<file path="src/rtl/mul_div_unit.sv">
// mul_div_unit: iterative unsigned shift-add multiplier / restoring divider, one bit per cycle
module mul_div_unit #(
  parameter int WIDTH = 32
) (
  input  logic             clk,
  input  logic             rst,
  input  logic             start,
  input  logic [1:0]       funct,
  input  logic [WIDTH-1:0] op1,
  input  logic [WIDTH-1:0] op2,
  output logic             busy,
  output logic             done,
  output logic             stall,
  output logic [WIDTH-1:0] result
);
  localparam int CW = $clog2(WIDTH);
  typedef enum logic [1:0] {IDLE, RUN, FIN} state_t;
  state_t state, state_n;
  logic [CW-1:0] cnt;
  logic [1:0] fn;
  logic [WIDTH-1:0] opnd, diff;
  logic [2*WIDTH-1:0] acc, acc_n;
  logic [WIDTH:0] sum, tmp;
  logic last, ge, accept;
  always_ff @(posedge clk) begin
    if (rst) state <= IDLE;
    else state <= state_n;
  end
  always_comb begin
    last = cnt == CW'(WIDTH - 1);
    state_n = (state == IDLE) ? (start ? RUN : IDLE) :
              (state == RUN)  ? (last ? FIN : RUN) : IDLE;
  end
  always_comb begin
    busy = state != IDLE;
    done = state == FIN;
    accept = start && state == IDLE;
    stall = accept || busy;
  end
  // acc holds {hi, lo} of the product for multiply, {remainder, dividend/quotient} for divide
  always_comb begin
    sum = {1'b0, acc[2*WIDTH-1:WIDTH]} + (acc[0] ? {1'b0, opnd} : {(WIDTH+1){1'b0}});
    tmp = acc[2*WIDTH-1:WIDTH-1];
    ge = tmp >= {1'b0, opnd};
    diff = tmp[WIDTH-1:0] - opnd;
    acc_n = fn[1] ? {ge ? diff : tmp[WIDTH-1:0], acc[WIDTH-2:0], ge}
                  : {sum, acc[WIDTH-1:1]};
  end
  always_ff @(posedge clk) begin
    if (rst) begin
      cnt <= '0;
      fn <= '0;
      opnd <= '0;
      acc <= '0;
      result <= '0;
    end else if (accept) begin
      cnt <= '0;
      fn <= funct;
      opnd <= funct[1] ? op2 : op1;
      acc <= {{WIDTH{1'b0}}, funct[1] ? op1 : op2};
    end else if (state == RUN) begin
      cnt <= cnt + CW'(1);
      acc <= acc_n;
      if (last) result <= fn[0] ? acc_n[2*WIDTH-1:WIDTH] : acc_n[WIDTH-1:0];
    end
  end
endmodule

</file>
<file path="config.mk">
export PLATFORM = ihp-sg13g2
export DESIGN_NAME = mul_div_unit
export DESIGN_NICKNAME = d
export VERILOG_FILES = /design/src/rtl/mul_div_unit.sv
export SDC_FILE = /design/constraint.sdc
export NUM_CORES = 1
export LEC_CHECK = 0
export ABC_AREA = 1
export BUFFER_PORTS_ARGS = -buffer_cell sg13g2_buf_2
export CAP_MARGIN = 20
export CORE_ASPECT_RATIO = 1.25
export CORE_UTILIZATION = 50
export CTS_BUF_LIST = sg13g2_buf_4
export DETAILED_ROUTE_END_ITERATION = 10
export GPL_TIMING_DRIVEN = 0
export PLACE_DENSITY = 0.77
export SLEW_MARGIN = 10
export SYNTH_ARGS = -nofsm -noshare
export SYNTH_HDL_FRONTEND = slang
export SYNTH_SLANG_ARGS = --single-unit
</file>
<file path="constraint.sdc">
create_clock -name clk -period 5.4 [get_ports clk]
set_input_delay 0.54 -clock clk [delete_from_list [all_inputs] [get_ports clk]]
set_output_delay 0.54 -clock clk [all_outputs]
set_load 0.02 [all_outputs]
</file>
==> results of run 1 <==
==> metal layers <==
layer   vias up  wire [microns]  GRT usage
Metal1     6048               -          -
Metal2     5653           27100      0.342
Metal3      823           22700      0.197
Metal4       24            6150     0.0191
Metal5        -             201          0
==> through the flow <==
step	instance area, sq um	hold WS (ns)
after global routing	23300	0.206
final	23300	0.251
after CTS	23300	0.244
after detailed placement	22500	0.295
after global placement	21900	0.291
after floorplan	20900	0.283
==> power by group <==
| part | internal, mW | switching [mW] | total [mW] |
|---|---|---|---|
| logic | 0.246 | 0.415 | 0.662 |
| registers | 1.44 | 0.0280 | 1.47 |
| clock network | 0.337 | 0.313 | 0.650 |
==> cell usage in the layout (no fill, tap or decap), types with 30 or more instances in the layout <==
cell        n
nor2_1     90
nor3_1     37
nand3_1    92
nand2_1   246
o21ai_1   255
buf_1     147
nand2b_1   35
a21oi_1   206
buf_4      54
and2_1     31
buf_2     102
dfrbpq_1  137
inv_1     156
nand2_2    49
nor2b_1    41
buf_8      38
a221oi_1   30
tiehi     137
==> Yosys cell counts, types with 14 or more instances <==
master	n	share of area
nand2b_1	35	0.016
dfrbpq_1	137	0.34
a21oi_1	206	0.094
nor2_1	90	0.033
nand3_1	92	0.042
and2_1	31	0.014
nand3b_1	14	0.0089
a221oi_1	30	0.022
nand2_2	49	0.027
inv_1	147	0.040
buf_1	58	0.021
inv_2	17	0.0062
nand2_1	246	0.089
xnor2_1	23	0.017
buf_8	38	0.045
nor3_1	37	0.017
o21ai_1	255	0.12
nor2b_1	41	0.019
==> path summary, 6_finish.rpt <==
check / cells after the start / endpoint / from
worst min-delay path: 2 / result[31] / rst
worst max register to register: 45 / result[8] / opnd[0]
worst min register to register: 2 / result[14] / result[14]
worst max-delay path: 45 / result[8] / opnd[0]
==> kinds of logic (layout without fill, tap and decap cells) <==
family,count (synthesis),after routing,synth area share
flip-flops,137,137,0.336
other,1,137,0.000364
XOR/XNOR,32,32,0.0233
AND/OR/NAND/NOR,640,640,0.269
multiplexers,1,1,0.000910
buffers and inverters,274,522,0.128
AO/OA/AOI/OAI,508,508,0.242
==> cell type report <==
cell class / count / area (sq um) / share of cell area
multi-input cells: 1181 / 10700 / 0.459
flip-flops and latches: 137 / 6710 / 0.289
plain buffers: 107 / 1560 / 0.0672
repair buffers: 190 / 1560 / 0.0672
tie cells: 137 / 994 / 0.0427
inverters: 167 / 987 / 0.0424
clock buffers: 49 / 711 / 0.0306
clock inverters: 9 / 49.0 / 0.00211
==> sequential cells by signal, summed over array words and instances, names as in the netlist <==
| signal | cells |
|---|---|
| fn | 2 |
| result | 32 |
| state | 2 |
| opnd | 32 |
| cnt | 5 |
| acc | 64 |
==> report_table.html, run 1 <==
<table>
<tr><th>Metric</th><th>Value</th></tr>
<tr><th colspan="2">Clocking</th></tr>
<tr><td>Num Clock Sinks</td><td>137</td></tr>
<tr><td>Number of clock buffers inserted by TritonCTS</td><td>49</td></tr>
<tr><td>Post-CTS Hold Buffers</td><td>0</td></tr>
<tr><td>Clock transition at the register clock pins on the worst setup and hold paths after CTS</td><td>0.04 ns</td></tr>
<tr><td>Quantity of gates resized following cts</td><td>0</td></tr>
<tr><td>Setup Fix Bufs, Post-CTS</td><td>0</td></tr>
<tr><td>TritonCTS clock tree</td><td>built</td></tr>
<tr><td>Root buffer cell</td><td>buf_4</td></tr>
<tr><td>Max Buffers Root-to-Sink</td><td>3</td></tr>
<tr><td>Clock Latency Late Sink</td><td>0.41 ns</td></tr>
<tr><td>Number of H-tree levels</td><td>5</td></tr>
<tr><th colspan="2">STA</th></tr>
<tr><td>Fin crit share</td><td>0.806</td></tr>
<tr><td>Sum of negative setup slack</td><td>0 ns</td></tr>
<tr><td>Final setup fails</td><td>0</td></tr>
<tr><td>Fin. Hold Viols</td><td>0</td></tr>
<tr><td>Unrepaired setup endpoints after global routing</td><td>false</td></tr>
<tr><td>Achievable clock frequency</td><td>230 MHz</td></tr>
<tr><td>Least-Margin Pin Slew</td><td>0.415 ns</td></tr>
<tr><td>Setup ws final</td><td>1.05 ns</td></tr>
<tr><td>Final critical-path required period</td><td>4.35 ns</td></tr>
<tr><td>Slew margin rel.</td><td>0.834</td></tr>
<tr><td>Pins over their slew limit</td><td>0</td></tr>
<tr><td>Max-fanout violation count</td><td>1</td></tr>
<tr><td>Final Skew</td><td>0.0166 ns</td></tr>
<tr><th colspan="2">Cells and area</th></tr>
<tr><td>Count of fill cells added during filler insertion</td><td>2231</td></tr>
<tr><td>Share of cells above drive strength 1</td><td>0.142</td></tr>
<tr><td>Final cell count without fillers</td><td>1977</td></tr>
<tr><td>Layout area overhead</td><td>16.6%</td></tr>
<tr><td>Final Core Density</td><td>0.596</td></tr>
<tr><td>Net total in the final layout</td><td>2039</td></tr>
<tr><td>Antenna diode count</td><td>0</td></tr>
<tr><th colspan="2">Pwr</th></tr>
<tr><td>Final total power</td><td>2.78 mW</td></tr>
<tr><td>Worst supply voltage drop on vdd</td><td>3.22 mV</td></tr>
<tr><td>Ratio of total power to cell area</td><td>120 mW/mm^2</td></tr>
<tr><td>Static Leakage</td><td>1100 nW</td></tr>
<tr><th colspan="2">Synthesis</th></tr>
<tr><td>Register bit total from synthesis</td><td>137</td></tr>
<tr><td>Count of unique library cells instantiated by Yosys</td><td>33</td></tr>
<tr><td>Ys flop type</td><td>dfrbpq_1</td></tr>
<tr><td>Warning count from the yosys run</td><td>1</td></tr>
<tr><td>Combined area of all synthesized cells</td><td>0.0199 sq mm</td></tr>
<tr><td>Post-synthesis sequential area ratio</td><td>0.336</td></tr>
<tr><td>Cells after Synth</td><td>1593</td></tr>
<tr><td>Avg Synthesized Cell Area</td><td>12.5 sq um</td></tr>
<tr><th colspan="2">Setup path</th></tr>
<tr><td>CP max stage delay</td><td>0.33 ns</td></tr>
<tr><td>Kind of critical path</td><td>reg2reg</td></tr>
<tr><td>Top delay family on crit path</td><td>simple AND/OR/NAND/NOR gates</td></tr>
<tr><td>Critical path buffer and inverter count</td><td>6</td></tr>
<tr><td>Kind of capture point of the worst setup path</td><td>flop</td></tr>
<tr><td>Library cell contributing the largest single delay on the critical path</td><td>buf_1</td></tr>
<tr><td>Worst path arrival time</td><td>4.63 ns</td></tr>
<tr><td>Largest fanout of any net on the critical path</td><td>8</td></tr>
<tr><td>Worst setup slack for register-to-register paths</td><td>1.05 ns</td></tr>
<tr><td>Endpoint required time on the critical path</td><td>5.68 ns</td></tr>
<tr><td>Crit-path most repeated cell</td><td>nand2_2</td></tr>
<tr><td>Crit path launch type</td><td>flop</td></tr>
<tr><th colspan="2">Routing</th></tr>
<tr><td>Number of DRC violations after detailed routing</td><td>0</td></tr>
<tr><td>Detailed-route vias per instance</td><td>6.35</td></tr>
<tr><td>Initial drt markers</td><td>1184</td></tr>
<tr><td>Total Wirelength</td><td>56200 microns</td></tr>
<tr><td>Number of detailed-routing iterations run before antenna repair</td><td>5</td></tr>
<tr><td>Number of vias in the routed layout</td><td>12500</td></tr>
<tr><td>Number of nets with antenna violations after detailed routing</td><td>0</td></tr>
<tr><td>Routed wirelength normalized by instance count</td><td>28.4 microns</td></tr>
<tr><th colspan="2">Global route</th></tr>
<tr><td>Number of antenna violations at the first check in global routing</td><td>0</td></tr>
<tr><td>Via count of the first global-routing pass</td><td>11800</td></tr>
<tr><td>Aggregate global routing overflow</td><td>0</td></tr>
<tr><td>Global Route Usage Sum</td><td>0.135</td></tr>
<tr><td>Wire length of the first global-routing pass</td><td>83600 microns</td></tr>
<tr><td>Maximum number of pins on one net before global-route repair</td><td>17</td></tr>
<tr><th colspan="2">Floorplan</th></tr>
<tr><td>I/O pin count</td><td>104</td></tr>
<tr><td>Die Ht</td><td>258 microns</td></tr>
<tr><td>Floorplan die width</td><td>214 microns</td></tr>
<tr><td>Initial cell density of the core</td><td>0.511</td></tr>
<tr><td>Num rows</td><td>58</td></tr>
<tr><td>Total die area</td><td>0.0552 sq mm</td></tr>
<tr><td>Placeable core region</td><td>0.0390 sq mm</td></tr>
<tr><td>Number of well taps</td><td>0</td></tr>
<tr><th colspan="2">Placed design</th></tr>
<tr><td>Placer Congestion</td><td>0.531</td></tr>
<tr><td># port buffers</td><td>101</td></tr>
<tr><td>Worst slack at placement</td><td>1.19 ns</td></tr>
<tr><td>HPWL after detailed placement</td><td>46400 microns</td></tr>
<tr><td>Number of placed instances with taps included</td><td>1919</td></tr>
<tr><th colspan="2">Flow run</th></tr>
<tr><td>Max-cap violations</td><td>0</td></tr>
<tr><th colspan="2">Outcome</th></tr>
<tr><td>Result of the run</td><td>finished with violations</td></tr>
<tr><td>Failing checks</td><td>max-fanout violations</td></tr>
<tr><th colspan="2">Worst hold path</th></tr>
<tr><td>Worst Hold Class</td><td>in2reg</td></tr>
</table>
Power figures use the tool's default switching activity.
==> inputs of run 2 (changes only) <==
==> constraint.sdc (replaced) <==
create_clock -name clk -period 4.4 [get_ports clk]
set_input_delay 0.44 -clock clk [delete_from_list [all_inputs] [get_ports clk]]
set_output_delay 0.44 -clock clk [all_outputs]
set_load 0.02 [all_outputs]
==> report_table.html, run 2 (synthesis gave the netlist of run 1 again) <==
<table>
<tr><th>Metric</th><th>Value</th></tr>
<tr><th colspan="2">Outcome</th></tr>
<tr><td>Result of the run</td><td>finished with violations</td></tr>
<tr><td>Failing checks</td><td>max-fanout violations</td></tr>
<tr><th colspan="2">Cells and area</th></tr>
<tr><td>Antenna diode count</td><td>0</td></tr>
<tr><td>Layout area overhead</td><td>16.6%</td></tr>
<tr><td>Most common cell after layout, fill and taps aside</td><td>o21ai_1</td></tr>
<tr><td>Most flops, register</td><td>acc</td></tr>
<tr><td>Net total in the final layout</td><td>2039</td></tr>
<tr><td>Max FFs per register</td><td>64</td></tr>
<tr><td>Final Core Density</td><td>0.596</td></tr>
<tr><td>Top Registers</td><td>acc: 64 flops, opnd: 32 flops, result: 32 flops</td></tr>
<tr><td>Share of cells above drive strength 1</td><td>0.144</td></tr>
<tr><td>Top library cells by usage in the layout, fill and taps aside</td><td>o21ai_1 (255), nand2_1 (246), a21oi_1 (206)</td></tr>
<tr><th colspan="2">Global route</th></tr>
<tr><td>Global Route Usage Sum</td><td>0.135</td></tr>
<tr><td>Maximum number of pins on one net before global-route repair</td><td>17</td></tr>
<tr><td>Wire length of the first global-routing pass</td><td>83600 microns</td></tr>
<tr><td>Number of antenna violations at the first check in global routing</td><td>0</td></tr>
<tr><td>Via count of the first global-routing pass</td><td>11800</td></tr>
<tr><td>Aggregate global routing overflow</td><td>0</td></tr>
<tr><th colspan="2">Placed design</th></tr>
<tr><td>Placer Congestion</td><td>0.531</td></tr>
<tr><td># port buffers</td><td>101</td></tr>
<tr><td>HPWL after detailed placement</td><td>46400 microns</td></tr>
<tr><th colspan="2">Flow run</th></tr>
<tr><td>Max-cap violations</td><td>0</td></tr>
<tr><th colspan="2">Setup path</th></tr>
<tr><td>Worst Reg2Reg Path Length in Cells</td><td>45</td></tr>
<tr><td>Endpoint required time on the critical path</td><td>4.69 ns</td></tr>
<tr><td>CP max stage delay</td><td>0.21 ns</td></tr>
<tr><td>Worst setup slack for register-to-register paths</td><td>0.34 ns</td></tr>
<tr><td>Kind of capture point of the worst setup path</td><td>flop</td></tr>
<tr><td>Crit path launch type</td><td>flop</td></tr>
<tr><td>Top delay family on crit path</td><td>simple AND/OR/NAND/NOR gates</td></tr>
<tr><td>Largest fanout of any net on the critical path</td><td>8</td></tr>
<tr><td>Critical path buffer and inverter count</td><td>6</td></tr>
<tr><td>Kind of critical path</td><td>reg2reg</td></tr>
<tr><td>Worst R2R Start</td><td>opnd[0]</td></tr>
<tr><td>End of the worst register-to-register path</td><td>result[4]</td></tr>
<tr><td>Crit-path most repeated cell</td><td>nand2_2</td></tr>
<tr><td>Library cell contributing the largest single delay on the critical path</td><td>dfrbpq_1</td></tr>
<tr><td>Worst path arrival time</td><td>4.34 ns</td></tr>
<tr><th colspan="2">STA</th></tr>
<tr><td>Least-Margin Pin Slew</td><td>0.330 ns</td></tr>
<tr><td>Slew margin rel.</td><td>0.868</td></tr>
<tr><td>Unrepaired setup endpoints after global routing</td><td>false</td></tr>
<tr><td>Achievable clock frequency</td><td>247 MHz</td></tr>
<tr><td>Final critical-path required period</td><td>4.06 ns</td></tr>
<tr><td>Max-fanout violation count</td><td>1</td></tr>
<tr><td>Final setup fails</td><td>0</td></tr>
<tr><td>Final Skew</td><td>0.0166 ns</td></tr>
<tr><td>Pins over their slew limit</td><td>0</td></tr>
<tr><td>Fin crit share</td><td>0.922</td></tr>
<tr><td>Fin. Hold Viols</td><td>0</td></tr>
<tr><td>Sum of negative setup slack</td><td>0 ns</td></tr>
<tr><th colspan="2">Floorplan</th></tr>
<tr><td>Initial cell density of the core</td><td>0.511</td></tr>
<tr><td>I/O pin count</td><td>104</td></tr>
<tr><td>Num rows</td><td>58</td></tr>
<tr><td>Die Ht</td><td>258 microns</td></tr>
<tr><td>Total die area</td><td>0.0552 sq mm</td></tr>
<tr><td>Floorplan die width</td><td>214 microns</td></tr>
<tr><td>Number of well taps</td><td>0</td></tr>
<tr><td>Placeable core region</td><td>0.0390 sq mm</td></tr>
<tr><th colspan="2">Clocking</th></tr>
<tr><td>Clock Latency Late Sink</td><td>0.41 ns</td></tr>
<tr><td>Number of H-tree levels</td><td>5</td></tr>
<tr><td>Max Buffers Root-to-Sink</td><td>3</td></tr>
<tr><td>TritonCTS clock tree</td><td>built</td></tr>
<tr><td>Number of clock buffers inserted by TritonCTS</td><td>49</td></tr>
<tr><td>Post-CTS Hold Buffers</td><td>0</td></tr>
<tr><td>Num Clock Sinks</td><td>137</td></tr>
<tr><td>Clock transition at the register clock pins on the worst setup and hold paths after CTS</td><td>0.05 ns</td></tr>
<tr><td>Setup Fix Bufs, Post-CTS</td><td>0</td></tr>
<tr><td>Root buffer cell</td><td>buf_4</td></tr>
<tr><th colspan="2">Routing</th></tr>
<tr><td>Number of DRC violations after detailed routing</td><td>0</td></tr>
<tr><td>Total Wirelength</td><td>56100 microns</td></tr>
<tr><td>Number of nets with antenna violations after detailed routing</td><td>0</td></tr>
<tr><td>Detailed-route vias per instance</td><td>6.34</td></tr>
<tr><td>Initial drt markers</td><td>1170</td></tr>
<tr><td>Number of vias in the routed layout</td><td>12500</td></tr>
<tr><td>Routed wirelength normalized by instance count</td><td>28.4 microns</td></tr>
<tr><td>Number of detailed-routing iterations run before antenna repair</td><td>5</td></tr>
<tr><th colspan="2">Worst hold path</th></tr>
<tr><td>Worst hold path startpoint</td><td>rst</td></tr>
<tr><td>Worst Hold Class</td><td>in2reg</td></tr>
<tr><td>Hold Path Stages</td><td>2</td></tr>
<tr><td>Hold path endpoint</td><td>result[31]</td></tr>
<tr><th colspan="2">Pwr</th></tr>
<tr><td>Ratio of total power to cell area</td><td>147 mW/mm^2</td></tr>
<tr><td>Worst supply voltage drop on vdd</td><td>3.92 mV</td></tr>
<tr><td>Static Leakage</td><td>1100 nW</td></tr>
</table>
## run 2: cell count changes in the layout (fill, tap and decap cells not counted)
cell   previous run  this run
buf_1           147       143
buf_2           102       106
## run 2: per-stage QoR
stage,hold WS [ns],power (mW),cells,area (sq um),worst slack [ns]
5_1_grt,0.106,3.54,1977,23300,0.0147
2_1_floorplan,0.283,2.37,1729,20900,1.53
6_report,0.155,3.42,1977,23300,0.344
3_3_place_gp,0.291,2.55,1830,21900,0.930
3_5_place_dp,0.295,2.61,1919,22500,0.191
4_1_cts,0.144,3.38,1977,23300,0.174
## run 2: worst max path at each step
| stage | startpoint | to | slack, ns | cells after the start |
|---|---|---|---|---|
| 6_report | opnd[0] | result[4] | 0.34 | 45 |
| 5_1_grt | opnd[0] | result[1] | 0.01 | 45 |
| 4_1_cts | opnd[0] | result[9] | 0.17 | 45 |
| 3_5_place_dp | acc[32] | result[9] | 0.19 | 45 |
| 3_3_place_gp | opnd[0] | result[10] | 0.93 | 43 |
| 2_1_floorplan | acc[32] | result[0] | 1.53 | 44 |
## run 2: cell type report
cell class	instances	area, sq um
Multi-Input combinational cell	1181	10700
Sequential cell	137	6710
Buffer	107	1560
Tie cell	137	994
Timing Repair Buffer	190	1570
Fill cell	2230	15800
Clock inverter	9	49.0
Inverter	167	987
Clock buffer	49	711
## run 2: metal layers
metal / vias to the layer above / wire (microns) / track usage
Metal5: - / 82 / 0
Metal2: 5673 / 26700 / 0.342
Metal1: 6045 / - / -
Metal3: 798 / 22900 / 0.197
Metal4: 21 / 6350 / 0.0191
## run 2: where the power goes
| group | switching [mW] | internal [mW] | total (mW) |
|---|---|---|---|
| Combinational | 0.508 | 0.303 | 0.811 |
| Sequential | 0.0344 | 1.77 | 1.81 |
| Clock | 0.383 | 0.413 | 0.797 |
## run 2: what timing repair did
action,4_1_cts,5_1_grt
endpoints found under the setup margin,0,49
hold endpoints to repair,0,0
resized for setup,0,4
==> inputs of run 3 (changes only) <==
--- a/config.mk
+++ b/config.mk
@@ -13,6 +13,7 @@
 export CTS_BUF_LIST = sg13g2_buf_4
 export DETAILED_ROUTE_END_ITERATION = 10
 export GPL_TIMING_DRIVEN = 0
+export MAX_ROUTING_LAYER = Metal4
 export PLACE_DENSITY = 0.77
 export SLEW_MARGIN = 10
 export SYNTH_ARGS = -nofsm -noshare
==> report_table.html, run 3 (synthesis gave the netlist of run 1 again) <==
<table>
<tr><th>Metric</th><th>Value</th></tr>
<tr><th colspan="2">Outcome</th></tr>
<tr><td>Result of the run</td><td>finished with violations</td></tr>
<tr><td>Failing checks</td><td>max-fanout violations</td></tr>
<tr><th colspan="2">Global route</th></tr>
<tr><td>Via count of the first global-routing pass</td><td>11900</td></tr>
<tr><td>Maximum number of pins on one net before global-route repair</td><td>17</td></tr>
<tr><td>Aggregate global routing overflow</td><td>0</td></tr>
<tr><td>Global Route Usage Sum</td><td>0.187</td></tr>
<tr><td>Wire length of the first global-routing pass</td><td>83800 microns</td></tr>
<tr><td>Number of antenna violations at the first check in global routing</td><td>0</td></tr>
<tr><th colspan="2">Floorplan</th></tr>
<tr><td>I/O pin count</td><td>104</td></tr>
<tr><td>Total die area</td><td>0.0552 sq mm</td></tr>
<tr><td>Initial cell density of the core</td><td>0.511</td></tr>
<tr><td>Number of well taps</td><td>0</td></tr>
<tr><td>Floorplan die width</td><td>214 microns</td></tr>
<tr><td>Num rows</td><td>58</td></tr>
<tr><td>Die Ht</td><td>258 microns</td></tr>
<tr><td>Placeable core region</td><td>0.0390 sq mm</td></tr>
<tr><th colspan="2">Cells and area</th></tr>
<tr><td>Final cell count without fillers</td><td>1977</td></tr>
<tr><td>Top Registers</td><td>acc: 64 flops, opnd: 32 flops, result: 32 flops</td></tr>
<tr><td>Register area</td><td>0.00671 sq mm</td></tr>
<tr><td>Share of cells above drive strength 1</td><td>0.144</td></tr>
<tr><td>Net total in the final layout</td><td>2039</td></tr>
<tr><td>Multi-input gate area in the final layout</td><td>0.0107 sq mm</td></tr>
<tr><td>Max FFs per register</td><td>64</td></tr>
<tr><td>Antenna diode count</td><td>0</td></tr>
<tr><td>Layout area overhead</td><td>16.6%</td></tr>
<tr><td>Top library cells by usage in the layout, fill and taps aside</td><td>o21ai_1 (255), nand2_1 (246), a21oi_1 (206)</td></tr>
<tr><td>Most common cell after layout, fill and taps aside</td><td>o21ai_1</td></tr>
<tr><td>Most flops, register</td><td>acc</td></tr>
<tr><td>Count of fill cells added during filler insertion</td><td>2230</td></tr>
<tr><th colspan="2">Routing</th></tr>
<tr><td>Routed wirelength normalized by instance count</td><td>28.4 microns</td></tr>
<tr><td>Number of DRC violations after detailed routing</td><td>0</td></tr>
<tr><td>Number of nets with antenna violations after detailed routing</td><td>0</td></tr>
<tr><td>Metal3 WL</td><td>22900 microns</td></tr>
<tr><td>Uppermost routed layer</td><td>Metal4</td></tr>
<tr><td>Initial drt markers</td><td>1323</td></tr>
<tr><td>Total Wirelength</td><td>56100 microns</td></tr>
<tr><td>Number of vias in the routed layout</td><td>12600</td></tr>
<tr><td>Routed Metal4 length</td><td>6590 microns</td></tr>
<tr><td>Detailed-route vias per instance</td><td>6.38</td></tr>
<tr><td>Total routed wire length on the Metal2 layer</td><td>26600 microns</td></tr>
<tr><td>Number of detailed-routing iterations run before antenna repair</td><td>5</td></tr>
<tr><th colspan="2">Pwr</th></tr>
<tr><td>Static Leakage</td><td>1100 nW</td></tr>
<tr><td>Ratio of total power to cell area</td><td>147 mW/mm^2</td></tr>
<tr><td>Worst supply voltage drop on vdd</td><td>3.91 mV</td></tr>
<tr><th colspan="2">Clocking</th></tr>
<tr><td>Clock Latency Late Sink</td><td>0.40 ns</td></tr>
<tr><td>Num Clock Sinks</td><td>137</td></tr>
<tr><td>Clock transition at the register clock pins on the worst setup and hold paths after CTS</td><td>0.04 ns</td></tr>
<tr><td>Post-CTS Hold Buffers</td><td>0</td></tr>
<tr><td>Root buffer cell</td><td>buf_4</td></tr>
<tr><td>Quantity of gates resized following cts</td><td>0</td></tr>
<tr><td>Number of H-tree levels</td><td>5</td></tr>
<tr><td>TritonCTS clock tree</td><td>built</td></tr>
<tr><td>Number of clock buffers inserted by TritonCTS</td><td>49</td></tr>
<tr><td>Max Buffers Root-to-Sink</td><td>3</td></tr>
<tr><td>Setup Fix Bufs, Post-CTS</td><td>0</td></tr>
<tr><th colspan="2">Placed design</th></tr>
<tr><td># port buffers</td><td>101</td></tr>
<tr><td>HPWL after detailed placement</td><td>46400 microns</td></tr>
<tr><td>Number of placed instances with taps included</td><td>1919</td></tr>
<tr><td>Placer Congestion</td><td>0.660</td></tr>
<tr><th colspan="2">Setup path</th></tr>
<tr><td>Library cell contributing the largest single delay on the critical path</td><td>dfrbpq_1</td></tr>
<tr><td>CP max stage delay</td><td>0.21 ns</td></tr>
<tr><td>Worst setup path endpoint</td><td>result[8]</td></tr>
<tr><td>Kind of critical path</td><td>reg2reg</td></tr>
<tr><td>End of the worst register-to-register path</td><td>result[8]</td></tr>
<tr><td>Largest fanout of any net on the critical path</td><td>8</td></tr>
<tr><td>Crit-path most repeated cell</td><td>nand2_2</td></tr>
<tr><td>Crit path launch type</td><td>flop</td></tr>
<tr><td>Worst setup path startpoint</td><td>opnd[0]</td></tr>
<tr><td>Endpoint required time on the critical path</td><td>4.67 ns</td></tr>
<tr><td>Worst R2R Start</td><td>opnd[0]</td></tr>
<tr><td>Worst Reg2Reg Path Length in Cells</td><td>45</td></tr>
<tr><td>Kind of capture point of the worst setup path</td><td>flop</td></tr>
<tr><td>Worst setup slack for register-to-register paths</td><td>0.35 ns</td></tr>
<tr><td>Worst path arrival time</td><td>4.32 ns</td></tr>
<tr><th colspan="2">Flow run</th></tr>
<tr><td>Max-cap violations</td><td>0</td></tr>
<tr><th colspan="2">STA</th></tr>
<tr><td>Slew margin rel.</td><td>0.871</td></tr>
<tr><td>Final setup fails</td><td>0</td></tr>
<tr><td>Final Skew</td><td>0.0172 ns</td></tr>
<tr><td>Unrepaired setup endpoints after global routing</td><td>false</td></tr>
<tr><td>Max-fanout violation count</td><td>1</td></tr>
<tr><td>Least-Margin Pin Slew</td><td>0.323 ns</td></tr>
<tr><td>Sum of negative setup slack</td><td>0 ns</td></tr>
<tr><td>Pins over their slew limit</td><td>0</td></tr>
<tr><td>Fin crit share</td><td>0.919</td></tr>
<tr><td>Final critical-path required period</td><td>4.05 ns</td></tr>
<tr><td>Achievable clock frequency</td><td>247 MHz</td></tr>
<tr><td>Fin. Hold Viols</td><td>0</td></tr>
<tr><th colspan="2">Worst hold path</th></tr>
<tr><td>Worst Hold Class</td><td>in2reg</td></tr>
</table>
## run 3: cell counts in the layout (fill, tap and decap cells not counted)
Identical to the previous run, type by type.
## run 3: area by class of cell
cell class                 instances  area share
buffer                           107      0.0672
clock buffer                      49      0.0306
clock inverter                     9     0.00211
inverter                         167      0.0424
multi-input combinational       1181       0.459
sequential                       137       0.288
tie                              137      0.0427
timing repair buffer             190      0.0675
## run 3: metrics by stage
step	setup WS (ns)	cell area, sq um	hold slack, ns	util	total power, mW
final	0.355	23300	0.155	0.596	3.41
after global routing	0.0151	23300	0.104	0.596	3.54
after CTS	0.174	23300	0.144	0.596	3.38
after detailed placement	0.191	22500	0.295	0.576	2.61
after global placement	0.930	21900	0.291	0.560	2.55
after floorplan	1.53	20900	0.283	-	2.37
## run 3: routing by layer
metal / vias to the layer above / track usage
Metal1: 6047 / -
Metal3: 902 / 0.195
Metal4: 0 / 0.0210
Metal2: 5668 / 0.343
Metal5: - / -
## run 3: worst min path at each step
stage	start	end	slack [ns]	depth (start not counted)
after floorplan	acc[11]	acc[11]	0.28	2
after global placement	result[6]	result[6]	0.29	2
after detailed placement	result[9]	result[9]	0.29	2
after CTS	rst	result[31]	0.14	2
after global routing	rst	result[31]	0.10	2
final	rst	result[31]	0.15	2
## run 3: critical path: cells and delay by family (launching register included)
| family | cells | cell delay [ns] |
|---|---|---|
| AOI/OAI and AO/OA | 5 | 0.43 |
| buffers and inverters | 6 | 0.73 |
| DFF | 1 | 0.21 |
| and+or+nand+nor | 34 | 2.54 |
## run 3: report_power, final
group	total (mW)	internal [mW]	switching [mW]
Combinational	0.812	0.303	0.510
Sequential	1.81	1.77	0.0342
Clock	0.793	0.413	0.379
Total	3.41	2.49	0.923
